### src/rtl/koggestone_adder4.sv
`default_nettype none
// ============================================================================
// Module      : koggestone_adder4
// Description : Registered unsigned adder with a Kogge-Stone carry network.
// Revision    : 1.0
// ============================================================================
module koggestone_adder4 #(
    parameter int WIDTH = 4
) (
    input  logic             clk,
    input  logic             rst,
    input  logic [WIDTH-1:0] a,
    input  logic [WIDTH-1:0] b,
    output logic [WIDTH-1:0] sum,
    output logic             carry_out
);

    localparam int c_LEVELS = $clog2(WIDTH);

    logic [WIDTH-1:0] w_p_bit;
    logic [WIDTH-1:0] w_g_cur;
    logic [WIDTH-1:0] w_p_cur;
    logic [WIDTH-1:0] w_g_nxt;
    logic [WIDTH-1:0] w_p_nxt;
    logic [WIDTH-1:0] w_g_final;
    logic [WIDTH-1:0] w_carry;
    logic [WIDTH-1:0] w_sum;

    assign w_p_bit = a ^ b;

    // Prefix levels: each level merges with the group 2^k bits below.
    always_comb begin
        w_g_cur = a & b;
        w_p_cur = w_p_bit;
        w_g_nxt = w_g_cur;
        w_p_nxt = w_p_cur;
        for (int k = 0; k < c_LEVELS; k++) begin
            w_g_nxt = w_g_cur;
            w_p_nxt = w_p_cur;
            for (int i = (1 << k); i < WIDTH; i++) begin
                w_g_nxt[i] = w_g_cur[i] | (w_p_cur[i] & w_g_cur[i - (1 << k)]);
                w_p_nxt[i] = w_p_cur[i] & w_p_cur[i - (1 << k)];
            end
            w_g_cur = w_g_nxt;
            w_p_cur = w_p_nxt;
        end
        w_g_final = w_g_cur;
    end

    // No carry-in: carry into bit 0 is zero, carry into bit i+1 is group G[i:0].
    assign w_carry = {w_g_final[WIDTH-2:0], 1'b0};
    assign w_sum   = w_p_bit ^ w_carry;

    always_ff @(posedge clk or posedge rst) begin
        if (rst) begin
            sum       <= '0;
            carry_out <= 1'b0;
        end else begin
            sum       <= w_sum;
            carry_out <= w_g_final[WIDTH-1];
        end
    end

endmodule
`default_nettype wire

### config.mk
export PLATFORM = ihp-sg13g2
export DESIGN_NAME = koggestone_adder4
export DESIGN_NICKNAME = d
export VERILOG_FILES = /design/src/rtl/koggestone_adder4.sv
export SDC_FILE = /design/constraint.sdc
export NUM_CORES = 1
export LEC_CHECK = 0
export ABC_AREA = 1
export BUFFER_PORTS_ARGS = -buffer_cell sg13g2_buf_2
export CAP_MARGIN = 25
export CORE_AREA = 18 18 81 84
export CTS_CLUSTER_SIZE = 4
export DETAILED_ROUTE_END_ITERATION = 10
export DIE_AREA = 0 0 99 102
export GPL_ROUTABILITY_DRIVEN = 1
export PLACE_DENSITY = 0.38
export REMOVE_ABC_BUFFERS = 1
export SLEW_MARGIN = 10
export SYNTH_ARGS = -nofsm -noshare
export SYNTH_HDL_FRONTEND = slang
export SYNTH_SLANG_ARGS = --single-unit
### constraint.sdc
create_clock -name clk -period 0.8 [get_ports clk]
set_input_delay 0.08 -clock clk [delete_from_list [all_inputs] [get_ports clk]]
set_output_delay 0.08 -clock clk [all_outputs]
set_load 0.02 [all_outputs]
Yosys cells after proc, flatten, opt, wreduce, memory -nomap -nowiden
Index checks and enable logic that the tools add are counted.
{ "classes": {"addsub": 0, "n_mul": 0, "div_mod_pow": 0, "magnitude_cmp": 0, "eq_ne": 0, "shift": 0, "n_mux": 0, "bitwise_logic": 15, "reduce_logical": 0} }
{ "op_table": {"columns": ["op", "count"], "rows": [
  ["4-bit bitwise XOR", 2],
  ["1-bit bitwise AND", 7],
  ["1-bit bitwise OR", 5],
  ["4-bit bitwise AND", 1]
]} }
{ "word_totals": {"reg_bits": 5, "latch_bits": 0, "ramBits": 0, "rom_bits": 0, "in_bits": 10, "output_inout_bits": 5, "word_cells": 17, "mem_count": 0} }

Logic depth before layout (Yosys ltp)
{ "logic_depth": {"word_depth": 5, "ltp_mapped": 6, "depth_no_buf": 6} }

Least setup slack after synthesis
Ideal clock, no wire load.
{ "synth_timing": {"kind": "input -> register", "startpoint": "in b[0]", "endpoint": "reg sum[3]", "setup_ns": 0.118, "t_arrival_ns": 0.453, "t_required_ns": 0.682, "setup_slack_ns": 0.230, "path_stages": 6, "cell_sequence": "nand2_2 > o21ai_1 > nand2_2 > nand2_2 > nand2_1 > nand2_1"} }
{ "synth_via": {"elab_chain_len": 4} }
{ "synth_rtl": {"columns": ["element", "line_no", "text"], "rows": [
  ["start: declaration", "13", "input logic [WIDTH-1:0] b,"],
  ["4-bit bitwise AND", "33", "w_g_cur = a & b;"],
  ["1-bit bitwise AND", "41", "w_g_nxt[i] = w_g_cur[i] | (w_p_cur[i] & w_g_cur[i - (1 << k)]);"],
  ["1-bit bitwise OR", "41", null],
  ["4-bit bitwise XOR", "52", "assign w_sum = w_p_bit ^ w_carry;"],
  ["named net w_sum[3]", "27", "logic [WIDTH-1:0] w_sum;"],
  ["end signal: assignment", "59", "sum <= w_sum;"],
  ["end: declaration", "14", "output logic [WIDTH-1:0] sum,"]
]} }
The timed path passes the listed nets, and every way through them passes these cells.

Worst setup path in the final report
Same ends and word-level chain as after synthesis.

==> results.txt <==
Synthesized area per cell: 17.3 um^2
CTS tree: done
Final WL: 896 um
Pwr/cell area: 1020 mW/mm^2
Max-fanout violation count: 0
Gp weighted congestion: 0.470
Critical Path AT: 0.57 ns
Vias post-DR: 194
Post-CTS Resized: 0
Slowest CP cell: o21ai_1
Via density: 4.41
Worst-Margin Slew: 0.152 ns
CTS Buffer Depth: 2
Sequential element share of the synthesized area: 0.544
CTS clk-pin slew, worst paths: 0.04 ns
# Post-CTS Setup Buffers: 0
Antenna viol nets, final: 0
Post-Syn Area: 450 um^2
Final nets: 55
Commonest non-fill, non-tap cell in the layout: buf_2
Starting Density: 0.112
Area of the die: 0.0101 mm^2
HPWL Detailed: 774 um
Max Fclk: 1840 MHz
Status: finished, final reports clean
Reg area: 245 um^2
TNS Setup: 0 ns
Antenna violations before repair: 0
Placed inst area: 577 um^2
Die height: 102 um
Critical path type: input port to flop
Fraction of layout instances using a drive strength above 1: 0.477
Total GRT Usage: 0.0140
# DRC: 0
Multi-input gate area: 194 um^2
Max-slew headroom: 0.939
Global route total overflow: 0
Row count: 17
Crit path launch: b[0]
Worst vdd ir: 606 uV
Num CTS Buffers: 3
Root Driver: buf_2
DR pass1 iterations: 2
Tapcell count: 0
IO Pins: 15
Crit. End Element: flop
Leakage power: 212 nW
Worst hold start: b[0]
Final Hold Fails: 0
Vias in the first global route: 232
Buffers added on ports: 14
Unrepaired setup endpoints after global routing: no
Critical path's top delay family: simple AND/OR/NAND/NOR gates
Critical Path Source Type: input port
Syn-to-layout area delta: 35.5%
Hold-fix buffers, CTS: 0
Global-route wire length before repair: 1320 um
Mapped Cells: 26
Crit path largest cell delay: 0.16 ns
Core box area: 0.00401 mm^2
Critical path fanouts, max: 2
CTS Sinks: 5
Max Cap Viol: 0
Synth unique cells: 10
Cell area after layout: 610 um^2
Die Span X: 99 um
Avg WL per Cell: 20.4 um
Synth Register Bits: 5
Count of pins over their slew limit: 0
YS warnings: 1
Final hold slack: 0.0907 ns
Period utilisation layout: 0.679
CP required: 0.83 ns
DR iter-0 viols: 6
Crit path buf inv count: 1
Cell repeated most along the worst path: nand2_2
Worst hold path class: input port to flop
Largest net degree at the start of global routing: 6
Maximum level of the CTS H-tree: 1
Antenna Cells: 0
Tmin final: 0.543 ns
Fill count: 310
Final setup vio count: 0
Most frequent cells in the layout: 17 x buf_2, 7 x nand2_1, 5 x dfrbpq_1, 4 x xor2_1
CP Cell Sequence: buf_2 > nand2_2 > o21ai_1 > nand2_2 > nand2_2 > nand2_1 > nand2_1
-- power by group --
part	internal, mW	switching [mW]
registers	0.372	0.00381
clock network	0.0772	0.0624
logic	0.0476	0.0576
total	0.497	0.124
-- layer usage --
layer | track usage | wire (um)
Metal5 | 0 | 0
Metal3 | 0.0245 | 491
Metal2 | 0.0320 | 404
Metal4 | 0 | 0
-- logic make-up (layout without fill, tap and decap cells) --
| family | count (synthesis) | count (layout) | synth area share |
|---|---|---|---|
| AO/OA/AOI/OAI | 1 | 1 | 0.0202 |
| XOR/XNOR | 5 | 5 | 0.161 |
| buffers and inverters | 2 | 20 | 0.0242 |
| flip-flops | 5 | 5 | 0.544 |
| AND/OR/NAND/NOR | 13 | 13 | 0.250 |
-- flip-flops by register name, indices dropped and copies added (netlist names) --
| name | count |
|---|---|
| carry_out | 1 |
| sum | 4 |
-- path summary, 6_finish.rpt --
check	endpoint	slack, ns	cells past startpoint
worst max-delay path	sum[3]	0.26	7
worst min-delay path	sum[0]	0.09	2
min in group asynchronous	sum[3]	0.23	2
max in group asynchronous	sum[0]	0.55	2
-- per-stage QoR --
| step | std cells | utilization | power [mW] | worst slack, ns |
|---|---|---|---|---|
| after floorplan | 26 | - | 0.437 | 0.230 |
| after global placement | 40 | 0.144 | 0.486 | 0.106 |
| after detailed placement | 40 | 0.144 | 0.488 | 0.0954 |
| after CTS | 44 | 0.152 | 0.629 | 0.246 |
| after global routing | 44 | 0.152 | 0.661 | 0.192 |
| final | 44 | 0.152 | 0.621 | 0.257 |
-- Yosys cell counts --
| library cell | instances | area (um^2) |
|---|---|---|
| nor2_2 | 1 | 10.9 |
| nor2b_1 | 1 | 9.07 |
| o21ai_1 | 1 | 9.07 |
| dfrbpq_1 | 5 | 245 |
| xor2_1 | 4 | 58.1 |
| nand3_1 | 1 | 9.07 |
| nand2_1 | 7 | 50.8 |
| nand2_2 | 3 | 32.7 |
| xnor2_1 | 1 | 14.5 |
| inv_1 | 2 | 10.9 |
-- cell type report --
| class | count | area share |
|---|---|---|
| clock buffers | 3 | 0.0446 |
| clock inverters | 1 | 0.00893 |
| inverters | 2 | 0.0179 |
| multi-input cells | 19 | 0.318 |
| flip-flops and latches | 5 | 0.402 |
| repair buffers | 14 | 0.208 |
Note: power is estimated with default switching activity, not from simulation.
